[src/rtl/rz_tx_scheduler.sv]
// Round-robin scheduler that feeds one payload at a time to an RZ UART transmitter; RZ_TX_SCHED_STATS_EN adds frame_count.
// Latency: accept in cycle N -> tx_valid in N+1 -> next accept no earlier than N+FRAME_CYCLES+1.
// Backpressure: req_ready is only offered in IDLE with sched_en high; a frame in flight always runs to completion.
module rz_tx_scheduler #(
    parameter int DATA_WIDTH   = 8,
    parameter int NUM_REQ      = 4,
    parameter int FRAME_CYCLES = 10
) (
    input  logic                          tx_clk,
    input  logic                          reset_n,
    input  logic                          sched_en,
    input  logic [NUM_REQ-1:0]            req_valid,
    input  logic [NUM_REQ*DATA_WIDTH-1:0] req_data,
    output logic [NUM_REQ-1:0]            req_ready,
    output logic                          tx_valid,
    output logic [DATA_WIDTH-1:0]         tx_data,
    output logic [$clog2(NUM_REQ)-1:0]    grant_id,
    output logic                          busy
`ifdef RZ_TX_SCHED_STATS_EN
    ,
    output logic [15:0]                   frame_count
`endif
);
    localparam int IDW = $clog2(NUM_REQ);
    localparam int CW  = $clog2(FRAME_CYCLES);

    typedef enum logic [1:0] {IDLE, ISSUE, HOLD} state_t;

    state_t                state;
    logic [IDW-1:0]        last_ptr;
    logic [CW-1:0]         hold_cnt;
    logic                  win_found;
    logic [IDW-1:0]        win_idx;
    logic [DATA_WIDTH-1:0] win_data;
    logic                  accept;

    // Search upward from the requester after the last grant, wrapping modulo NUM_REQ.
    always_comb begin
        win_found = 1'b0;
        win_idx   = '0;
        for (int k = 1; k <= NUM_REQ; k++) begin
            logic [IDW-1:0] cand;
            cand = IDW'((int'(last_ptr) + k) % NUM_REQ);
            if (!win_found && req_valid[cand]) begin
                win_found = 1'b1;
                win_idx   = cand;
            end
        end
    end

    always_comb begin
        win_data = '0;
        for (int i = 0; i < NUM_REQ; i++) begin
            if (IDW'(i) == win_idx) begin
                win_data = req_data[i*DATA_WIDTH +: DATA_WIDTH];
            end
        end
    end

    assign accept    = (state == IDLE) && sched_en && win_found;
    assign req_ready = (accept && reset_n) ? (NUM_REQ'(1) << win_idx) : '0;

    always_ff @(posedge tx_clk or negedge reset_n) begin
        if (!reset_n) begin
            state    <= IDLE;
            tx_valid <= 1'b0;
            tx_data  <= '0;
            grant_id <= '0;
            busy     <= 1'b0;
            hold_cnt <= '0;
            last_ptr <= IDW'(NUM_REQ - 1);
`ifdef RZ_TX_SCHED_STATS_EN
            frame_count <= '0;
`endif
        end else begin
            tx_valid <= 1'b0;
            case (state)
                IDLE: begin
                    if (accept) begin
                        state    <= ISSUE;
                        tx_valid <= 1'b1;
                        tx_data  <= win_data;
                        grant_id <= win_idx;
                        last_ptr <= win_idx;
                        busy     <= 1'b1;
`ifdef RZ_TX_SCHED_STATS_EN
                        frame_count <= frame_count + 16'd1;
`endif
                    end
                end
                ISSUE: begin
                    state    <= HOLD;
                    hold_cnt <= CW'(FRAME_CYCLES - 1);
                end
                HOLD: begin
                    // Last HOLD cycle: the frame has occupied the line for FRAME_CYCLES cycles.
                    if (hold_cnt == CW'(1)) begin
                        state    <= IDLE;
                        hold_cnt <= '0;
                        busy     <= 1'b0;
                    end else begin
                        hold_cnt <= hold_cnt - CW'(1);
                    end
                end
                default: state <= IDLE;
            endcase
        end
    end
endmodule
[config.mk]
export PLATFORM = asap7
export DESIGN_NAME = rz_tx_scheduler
export DESIGN_NICKNAME = d
export VERILOG_FILES = /design/src/rtl/rz_tx_scheduler.sv
export SDC_FILE = /design/constraint.sdc
export NUM_CORES = 1
export LEC_CHECK = 0
export BUFFER_PORTS_ARGS = -buffer_cell BUFx4_ASAP7_75t_R
export CAP_MARGIN = 20
export CELL_PAD_IN_SITES_DETAIL_PLACEMENT = 1
export CELL_PAD_IN_SITES_GLOBAL_PLACEMENT = 2
export CORE_MARGIN = 1.5
export CORE_UTILIZATION = 33
export CORNER = BC
export CTS_BUF_LIST = BUFx16f_ASAP7_75t_R
export DETAILED_ROUTE_END_ITERATION = 8
export PLACE_DENSITY = 0.95
export SYNTH_ARGS = -nofsm -noshare
export SYNTH_HDL_FRONTEND = slang
export SYNTH_SLANG_ARGS = --single-unit
[constraint.sdc]
# times in ps, capacitances in fF
create_clock -name tx_clk -period 270 [get_ports tx_clk]
set_input_delay 27 -clock tx_clk [delete_from_list [all_inputs] [get_ports tx_clk]]
set_output_delay 27 -clock tx_clk [all_outputs]
set_load 1 [all_outputs]
# Word-level counts from Yosys, hierarchy flattened
# Index checks and enable logic that the tools add are counted.
# classes
shift	1
eq_ne	8
n_mux	31
order_cmp	4
reduce_logical	16
addsub	5
# ops
operator	count
$mux W8	4
$lt A2 B3 Y1 const B	4
$mux W1	12
$mux W2	6
$bmux W1 S2	4
$mux W4	2
$pmux W4 S2	1
$logic_and A1 B1 Y1	6
$pmux W2 S3	1
$add A2 B1 Y2 const B	2
$add A2 B2 Y2 const B	2
$eq A2 B2 Y1 const A	2
$eq A4 B1 Y1 const B	1
$logic_not A2 Y1	2
$ne A2 B2 Y1 const B	2
$reduce_and A2 Y1	2
$reduce_bool A2 Y1	2
$shl A1 B2 Y4 const A	1
$sub A4 B1 Y4 const B	1
$logic_not A1 Y1	3
$reduce_and A3 Y1	1
$eq A1 B2 Y1 const A	1
$eq A2 B1 Y1 const B	1
$eq A2 B2 Y1 const B	1
$pmux W1 S2	1
# totals
input_bits	39
register_bits	20
out_inout_bits	16
wordCells	72

# Depth between registers and ports, before layout
# Gate-level depths: netlist of run 1.
# depth
depth_word	18
depth_mapped	8
mapped_depth_nobuf	6

# Worst setup path after synthesis of run 1
# Ideal clock, no wire load.
# synth_timing
kind	register to register
start	register last_ptr[1]
end	register tx_data[0]
setup_ps	14.8
stages_incl_launch_ff	8
synth_period_minus_slack_ps	193.0
required_ps	255.2
path_slack_ps	77.0
n_path_buf	2
arrival_time_ps	178.3
cell_sequence	DFFASRHQNx1 AND2x2 AO21x1 AO221x1 BUFx6f BUFx3 OA211x2 NOR2x2
# synth_via
elab_chain_cells	18
elab_cells_between_ends	36
cone_classes	add/sub (4); eq/ne (3); mux (20); reduce/logical (9)
# synth_rtl
item	line	source
start, declared	30	logic [IDW-1:0] last_ptr;
start signal, assigned	71	last_ptr <= IDW'(NUM_REQ - 1);
start signal, assigned	84	last_ptr <= win_idx;
$add A2 B1 Y2	43	cand = IDW'((int'(last_ptr) + k) % NUM_REQ);
$bmux W1 S2	44	if (!win_found && req_valid[cand]) begin
$mux W1 (implied by the code)	44	
$mux W1	44	
$logic_not A1 Y1	44	
$logic_and A1 B1 Y1	44	
$mux W1	44	
$logic_not A1 Y1	44	
$logic_and A1 B1 Y1	44	
$mux W1	44	
$logic_not A1 Y1	44	
$logic_and A1 B1 Y1	44	
$mux W2	44	
$logic_not A2 Y1	54	if (IDW'(i) == win_idx) begin
$mux W8 (4 in a row)	54	
end signal, assigned	82	tx_data <= win_data;
end, declared	16	output logic [DATA_WIDTH-1:0] tx_data,
# Parallel ways exist; a longest one is shown, timed or not. The select of a mux whose other input is x is not followed.
# A chain may end at the register's enable or synchronous reset.

# Worst setup path in the final report of run 1
# layout_timing
start	register last_ptr[1]
end	output req_ready[3]
# layout_via
elab_chain_cells	16
elab_cells_between_ends	30
cone_classes	add/sub (4); shift (1); mux (17); reduce/logical (8)
# layout_rtl
item	line	source
$add A2 B1 Y2	43	
$bmux W1 S2	44	
$mux W1 (implied by the code)	44	
$mux W1	44	
$logic_not A1 Y1	44	
$logic_and A1 B1 Y1	44	
$mux W1	44	
$logic_not A1 Y1	44	
$logic_and A1 B1 Y1	44	
$mux W1	44	
$logic_not A1 Y1	44	
$logic_and A1 B1 Y1	44	
$mux W1	44	
$logic_and A1 B1 Y1	60	assign accept = (state == IDLE) && sched_en && win_found;
$logic_and A1 B1 Y1	61	assign req_ready = (accept && reset_n) ? (NUM_REQ'(1) << win_idx) : '0;
$mux W4 (*)	61	
end, declared	14	output logic [NUM_REQ-1:0] req_ready,
# Every way passes the cells marked *; elsewhere a longest branch is shown, timed or not. The select of a mux whose other input is x is not followed.

==> impl_metrics.toml, run 1 <==
[status]
status = "complete, no violations"

[floorplanning]
start_util_pct = 34.1
ios = 55
fp-row-count = 28
chipWidth_microns = 10.8
dieHeight_microns = 10.8
coreArea_sq_um = 58.4
dieArea_sq_um = 116

[clocking]
cts_setup_buffers = 0
hold_buffers = 0
clk_pin_slew_ps = 8
worstSkewPairLatency_ps = 29
post_cts_resized = 0
cts_buffers = 3
tritoncts = "built"
clkSinkCount = 20
cts-root-buf = "BUFx16f"
clockBufferDepth = 2
h-tree-depth = 1

[global_routing]
overflow = 0
grt_pass1_wl_microns = 775
grt_usage_pct = 5.28
grt_start_max_net_pins = 27
grt_pass1_vias = 1699

[timing]
final.min_clock_period_ps = 246
max_freq_mhz = 4060
maxSlewHeadroom_pct = 77.5
clock_skew_ps = 1.42
slew_violations = 0
worst_pin_slew_ps = 71.9
final-hold-violation-count = 0
rsz0062_at_grt = "false"
final.period_utilization_pct = 91.2
fin_ws_ps = 23.8
finalSetupTns_ps = 0
setup_violations = 0

[yosys]
synth_top_area_cell = "DFFASRHQNx1"
syn-instance-count = 158
synth-seq-cells = 20
synth_common_cells = "INVx1 (37), NAND2x1 (27), DFFASRHQNx1 (20)"
synth_ff_type = "DFFASRHQNx1"
synthArstFlopShare_pct = 100
netlist_area_sq_um = 19.9
yosysUniqueCellTypes = 25
post-synth-top-count-cell = "INVx1"
ys_warn_count = 1
synth.area.top_cells = "DFFASRHQNx1 (38%), NAND2x1 (12%), INVx1 (8.1%), NOR2x2 (5.9%), AO32x2 (5.3%)"
synth_top_area_share_pct = 38.0
avgSynthCellArea_sq_um = 0.126
ys_seq_area_share_pct = 38.0

[route]
dr.pass1.iters = 4
vias_per_cell = 5.74
routed-wl-m3_microns = 232
drc = 0
wl_per_cell_microns = 1.68
vias = 1646
routed_wl_microns = 482
wl_m2_microns = 164
initialDrtViolationCount = 44
drtAntennaViolNets = 0
routed-wl-m4_microns = 63

[critical_path]
cp-end-kind = "primary output"
reg2reg_from = "last_ptr[1]"
critPathSlowestCell = "DFFASRHQNx1"
critPathLaunchType = "register"
path_cells = "INVx1 > AO21x1 > AO221x1 > BUFx3 > AND4x1 > BUFx4"
slowest_delay_ps = 51
arrival_ps = 219
required_ps = 243
crit_type = "reg2out"
ff2ff_path_depth = 7
critPathMaxFanout = 26
cp_top_family = "buffers and inverters"
critPathBufInv = 3
r2r_end = "tx_data[5]"
r2r_setup_slack_ps = 55

[finish]
layout-drive-gt1-share_pct = 41.1
final_cell_area_sq_um = 28.3
finish.utilization_pct = 48.5
nets = 272
stdcell_count = 287
areaGrowthSynthToFinish_pct = 42.1
n_antenna_cell = 0

[placed_design]
portBuffers = 54
dpl_worst_slack_ps = 55.1
placed_cells = 284
place_congestion = 0.528
placed_cell_area_sq_um = 27.4
dp_hpwl_microns = 387

[power]
leakagePower_nw = 16.1
ir_worst_vdd_uv = 4560
power_density_nw_per_um2 = 27000

[run]
drv_cap = 0

[worst_hold_path]
min_path_type = "in2async"
## metal layers
metal  global-route usage, %  share of wire (%)  vias to the layer above
M6                         0                  0                        0
M1                         -                  -                      651
M2                      9.81                 34                      872
M3                      10.6                 48                       98
M4                      3.99                 13                       25
M7                         0                  0                        -
M5                      1.44                4.6                        0
## flip-flops by register name (all words and copies together) (netlist names)
register and flops:
grant_id 2, busy 1, tx_data 8, hold_cnt 4, state 2, tx_valid 1
last_ptr 2
## cell type report
class / count / area, sq um
clock buffers: 3 / 0.962
fillers: 422 / 30.0
inverters: 38 / 1.69
multi-input cells: 94 / 9.90
flip-flops and latches: 20 / 7.58
well taps: 56 / 1.63
tie cells: 20 / 0.875
repair buffers: 56 / 5.69
## stage by stage
| stage | power [mW] | hold slack [ps] |
|---|---|---|
| finish | 0.764 | 5.81 |
| global route | 0.793 | 6.41 |
| CTS | 0.771 | 5.10 |
| detailed placement | 0.626 | 34.5 |
| global placement | 0.621 | 35.5 |
| floorplan | 0.529 | 1.21 |
## worst reg2reg max path, delay by kind of cell, from the launching register on
kind / cells / stage delay, ps
AO/OA/AOI/OAI: 3 / 71
buffers and inverters: 2 / 49
flip-flops: 1 / 51
AND/OR/NAND/NOR: 2 / 30
## how the worst max path moves through the flow
stage | start | slack (ps) | depth (start not counted) | end
3_5_place_dp | last_ptr[1] | 55 | 6 | req_ready[3]
5_1_grt | last_ptr[1] | 16 | 6 | req_ready[1]
2_1_floorplan | last_ptr[1] | 77 | 7 | tx_data[0]
4_1_cts | last_ptr[1] | 23 | 6 | req_ready[3]
3_3_place_gp | last_ptr[1] | 58 | 6 | req_ready[1]
6_report | last_ptr[1] | 24 | 6 | req_ready[3]
## where the power goes
group	switching (mW)	internal (mW)
clock	0.0424	0.101
sequential	0.0458	0.188
combinational	0.184	0.202
## cell usage in the layout (no fill, tap or decap)
cell type and count:
AND2x2 7, AND3x1 3, AND4x1 7, AO21x1 10
AO221x1 1, AO22x1 1, AO32x1 3, AO32x2 8
AOI21x1 3, AOI221x1 1, BUFx16f 3, BUFx3 2
BUFx4 54, DFFASRHQNx1 20, INVx1 37, INVx3 1
NAND2x1 27, NAND2x2 1, NOR2x2 8, OA211x2 9
OA21x2 2, OR3x1 2, OR4x1 1, TIEHIx1 20
## kinds of logic after synthesis
group | synth area share [%]
simple gates | 27.8
buf+inv | 12.1
compound gates | 21.9
flops | 38.0
other cells | 0.219
No activity file was read; power rests on OpenSTA's default activity.
==> run 2: changes to the inputs <==
--- a/config.mk
+++ b/config.mk
@@ -9,7 +9,6 @@
 export CAP_MARGIN = 20
 export CELL_PAD_IN_SITES_DETAIL_PLACEMENT = 1
 export CELL_PAD_IN_SITES_GLOBAL_PLACEMENT = 2
-export CORE_MARGIN = 1.5
 export CORE_UTILIZATION = 33
 export CORNER = BC
 export CTS_BUF_LIST = BUFx16f_ASAP7_75t_R
==> run 2 against run 1 <==
Against the previous run:
- die area decreased by 18%
- combinational power increased by 1%
- clock power increased by 4%
- power increased by 1.3%
- critical path depth decreased by 1
- critical endpoint unchanged
- fmax increased by 2.9%
- clock-buffer cell count unchanged
==> impl_metrics.toml, run 2 (synthesized netlist as in run 1, its figures left out) <==
[power]
switching_share_pct = 36.0
ir_worst_vdd_uv = 5480
p_int_uw = 495
switchingPower_uw = 279
seq_power_share_pct = 30.2
finalPower_uw = 774
leakagePower_nw = 16.2
comb_power_share_pct = 50.4
clkPwrFrac_pct = 19.4
power_density_nw_per_um2 = 27200

[floorplanning]
dieHeight_microns = 9.77
start_util_pct = 34.1
fp-row-count = 28
ios = 55
dieArea_sq_um = 95.5
coreArea_sq_um = 58.4
chipWidth_microns = 9.77

[clocking]
worstSkewPairLatency_ps = 29
cts-root-buf = "BUFx16f"
cts_setup_buffers = 0
clkSinkCount = 20
h-tree-depth = 1
cts_buffers = 3
post_cts_resized = 0
clockBufferDepth = 2
hold_buffers = 0
clk_pin_slew_ps = 8
tritoncts = "built"

[route]
wl_m2_microns = 159
dr.pass1.iters = 2
drc = 0
wl_per_cell_microns = 1.62
vias_per_cell = 5.70
initialDrtViolationCount = 13
routed-wl-m4_microns = 53
routed-wl-m3_microns = 231
drtAntennaViolNets = 0
vias = 1641
routed_wl_microns = 466

[placed_design]
portBuffers = 54
place_congestion = 0.513
dp_hpwl_microns = 377
placed_cell_area_sq_um = 27.4

[status]
status = "complete, no violations"

[critical_path]
critPathLaunchType = "register"
required_ps = 243
crit_type = "reg2out"
path_cells = "INVx1 > AO21x1 > AO221x1 > AND4x1 > BUFx4"
slowest_delay_ps = 52
cp-end-kind = "primary output"
arrival_ps = 212
critPathBufInv = 2
critPathMaxFanout = 10
cp_top_family = "compound AO/OA/AOI/OAI gates"
critPathSlowestCell = "DFFASRHQNx1"

[timing]
final-hold-violation-count = 0
finalSetupTns_ps = 0
maxSlewHeadroom_pct = 71.0
final.period_utilization_pct = 88.6
slew_violations = 0
final.min_clock_period_ps = 239
rsz0062_at_grt = "false"
setup_violations = 0
clock_skew_ps = 1.12
worst_pin_slew_ps = 92.7
max_freq_mhz = 4180

[global_routing]
grt_pass1_wl_microns = 789
grt_start_max_net_pins = 25
overflow = 0
grt_pass1_vias = 1729
grt_usage_pct = 6.31

[finish]
n_antenna_cell = 0
layout-drive-gt1-share_pct = 41.4
largest_reg_flops = 8
layout_common_cells = "BUFx4 (54), INVx1 (37), NAND2x1 (27)"
nFillCells = 415
areaGrowthSynthToFinish_pct = 42.8
final_cell_area_sq_um = 28.5
top_regs = "tx_data x8, hold_cnt x4"
nets = 272
largest_register = "tx_data"
final_common_cell = "BUFx4"

[worst_hold_path]
min_path_type = "in2async"

[run]
drv_cap = 0
## run 2: changes by cell type in the layout (fill, tap and decap cells not counted), sizes merged
cell / previous run / this run
INV: 38 / 39
## run 2: final timing paths
check / slack, ps / start / to / cells after the start
max: 31 / last_ptr[1] / req_ready[3] / 5
min: 5 / reset_n / grant_id[0] / 1
max reg2reg: 44 / last_ptr[1] / tx_data[4] / 7
min reg2reg: 41 / grant_id[0] / grant_id[0] / 1
max in group asynchronous: 235 / reset_n / last_ptr[1] / 1
min in group tx_clk: 35 / req_data[23] / tx_data[7] / 4
## run 2: power by group through the flow
stage          combinational (mW)  sequential [mW]  clock (mW)
4_1_cts                     0.393            0.234       0.151
5_1_grt                     0.411            0.237       0.155
2_1_floorplan               0.301            0.228           0
6_report                    0.390            0.234       0.150
3_3_place_gp                0.388            0.235           0
3_5_place_dp                0.392            0.236           0
## run 2: routing by layer
metal	GRT usage (%)	vias to the layer above	part of all wire, %
M3	12.8	98	50
M1	-	652	-
M4	3.60	30	11
M2	12.2	861	34
M6	0	0	0
M7	0	-	0
M5	2.31	0	4.7
## run 2: layout make-up
type	instances	area [sq um]	share of cell area, %
Inverter	38	1.69	5.94
Sequential cell	20	7.58	26.6
Tap cell	56	1.63	5.74
Tie cell	20	0.875	3.07
Clock buffer	3	0.962	3.38
Multi-Input combinational cell	94	9.90	34.8
Timing Repair Buffer	56	5.74	20.2
Clock inverter	1	0.0729	0.256
## run 2: worst reg2reg max path: cells and delay by family, from the launching register on
family | cells | stage delay (ps)
AND/OR/NAND/NOR | 2 | 18
AO/OA/AOI/OAI | 3 | 94
flip-flops | 1 | 52
buffers and inverters | 2 | 49
## run 2: stage by stage
| step | util, % | worst slack, ps | hold WS, ps | cells |
|---|---|---|---|---|
| after global routing | 48.8 | 22.1 | 5.42 | 288 |
| after floorplan | - | 77.0 | 1.21 | 177 |
| final | 48.8 | 30.8 | 4.91 | 288 |
| after detailed placement | 47.0 | 46.6 | 35.9 | 284 |
| after global placement | 47.0 | 49.1 | 35.7 | 284 |
| after CTS | 48.8 | 30.2 | 6.52 | 288 |
==> run 3: changes to the inputs <==
==> constraint.sdc (replaced) <==
# times in ps, capacitances in fF
create_clock -name tx_clk -period 310 [get_ports tx_clk]
set_input_delay 31 -clock tx_clk [delete_from_list [all_inputs] [get_ports tx_clk]]
set_output_delay 31 -clock tx_clk [all_outputs]
set_load 1 [all_outputs]
==> run 3 against run 2 <==
Against the previous run:
- cell area decreased by 0.26%
- clock power decreased by 13%
- die area unchanged
- final cell count unchanged
- first-iteration DRC count increased by 62%
- largest cell class unchanged
==> impl_metrics.toml, run 3 (synthesized netlist as in run 1, its figures left out) <==
[timing]
setup_violations = 0
clock_skew_ps = 1.35
final-hold-violation-count = 0
worst_pin_slew_ps = 79.0
hold_ws_ps = 8.51
finalSetupTns_ps = 0
maxSlewHeadroom_pct = 75.3
final.period_utilization_pct = 78.9
slew_violations = 0
max_freq_mhz = 4090
rsz0062_at_grt = "false"
final.min_clock_period_ps = 245

[critical_path]
critPathMaxFanout = 10
reg2reg_from = "last_ptr[1]"
arrival_ps = 214
cp.depth = 5
critPathBufInv = 2
r2r_end = "tx_data[0]"
startpoint = "last_ptr[1]"
path_cells = "INVx1 > AO21x1 > AO221x1 > AND4x1 > BUFx4"
slowest_delay_ps = 52
required_ps = 279
cp_top_family = "compound AO/OA/AOI/OAI gates"
r2r_setup_slack_ps = 73
critPathSlowestCell = "DFFASRHQNx1"
crit_type = "reg2out"
cp-end-kind = "primary output"
ff2ff_path_depth = 7
critPathLaunchType = "register"

[clocking]
h-tree-depth = 1
cts_buffers = 3
clockBufferDepth = 2
worstSkewPairLatency_ps = 29
cts-root-buf = "BUFx16f"
post_cts_resized = 0
hold_buffers = 0
tritoncts = "built"
clk_pin_slew_ps = 9
clkSinkCount = 20
cts_setup_buffers = 0

[power]
switching_share_pct = 36.0
leakagePower_nw = 16.1
ir_worst_vdd_uv = 4840
seq_power_share_pct = 30.4
comb_power_share_pct = 50.2
switchingPower_uw = 241
clkPwrFrac_pct = 19.4
power_density_nw_per_um2 = 23600
p_int_uw = 429

[finish]
layout_common_cells = "BUFx4 (54), INVx1 (37), NAND2x1 (27)"
largest_reg_flops = 8
stdcell_count = 288
nets = 272
largest_register = "tx_data"
top_regs = "tx_data x8, hold_cnt x4"
n_antenna_cell = 0
areaGrowthSynthToFinish_pct = 42.4
finish.utilization_pct = 48.6
layout-drive-gt1-share_pct = 41.4
final_common_cell = "BUFx4"

[placed_design]
dp_hpwl_microns = 390
place_congestion = 0.523
placed_cells = 284
portBuffers = 54

[floorplanning]
start_util_pct = 34.1
dieHeight_microns = 9.77
chipWidth_microns = 9.77
coreArea_sq_um = 58.4
fp-row-count = 28
dieArea_sq_um = 95.5
ios = 55

[route]
drc = 0
routed_wl_microns = 468
wl_per_cell_microns = 1.63
dr.pass1.iters = 2
vias = 1625
initialDrtViolationCount = 21
drtAntennaViolNets = 0
vias_per_cell = 5.64

[run]
drv_cap = 0

[global_routing]
grt_usage_pct = 6.18
grt_pass1_wl_microns = 775
grt_pass1_vias = 1706
overflow = 0
grt_start_max_net_pins = 25

[worst_hold_path]
min_path_type = "in2async"

[status]
status = "complete, no violations"
run 3: power by group through the flow:
stage	logic (mW)	registers, mW	clock network, mW
floorplan	0.262	0.199	0
global placement	0.336	0.205	0
detailed placement	0.338	0.206	0
CTS	0.339	0.205	0.130
global route	0.353	0.208	0.133
finish	0.336	0.204	0.130
run 3: worst max-delay path by stage:
stage | endpoint
after floorplan | req_ready[1]
final | req_ready[1]
after detailed placement | tx_data[6]
after global routing | req_ready[3]
after global placement | tx_data[6]
after CTS | req_ready[1]
run 3: cell type report:
class                   instances  area, sq um
well taps                      56         1.63
inverters                      38         1.69
tie cells                      20        0.875
flip-flops and latches         20         7.58
clock buffers                   3        0.962
fillers                       423         30.0
multi-input cells              94         9.90
clock inverters                 1       0.0583
repair buffers                 56         5.69
run 3: worst register-to-register path, stage by stage, from the launching register on:
cell and delay [ps]:
DFFASRHQNx1 52, INVx1 20, AO21x1 19, AO221x1 45, BUFx3 39, NAND2x1 11
OA211x2 31, NOR2x2 8
run 3: through the flow:
stage               setup WS [ps]  power, mW  cell area [sq um]
global placement             80.6      0.540               27.4
CTS                          66.1      0.674               28.4
floorplan                     116      0.461               20.8
finish                       65.4      0.670               28.4
global route                 59.3      0.694               28.4
detailed placement           76.1      0.544               27.4
run 3: routing by layer:
layer / vias up / GRT usage [%] / wire (microns)
M4: 27 / 3.64 / 50
M7: - / 0 / 0
M2: 856 / 11.0 / 160
M1: 652 / - / -
M3: 90 / 13.5 / 234
M6: 0 / 0 / 0
M5: 0 / 1.88 / 23
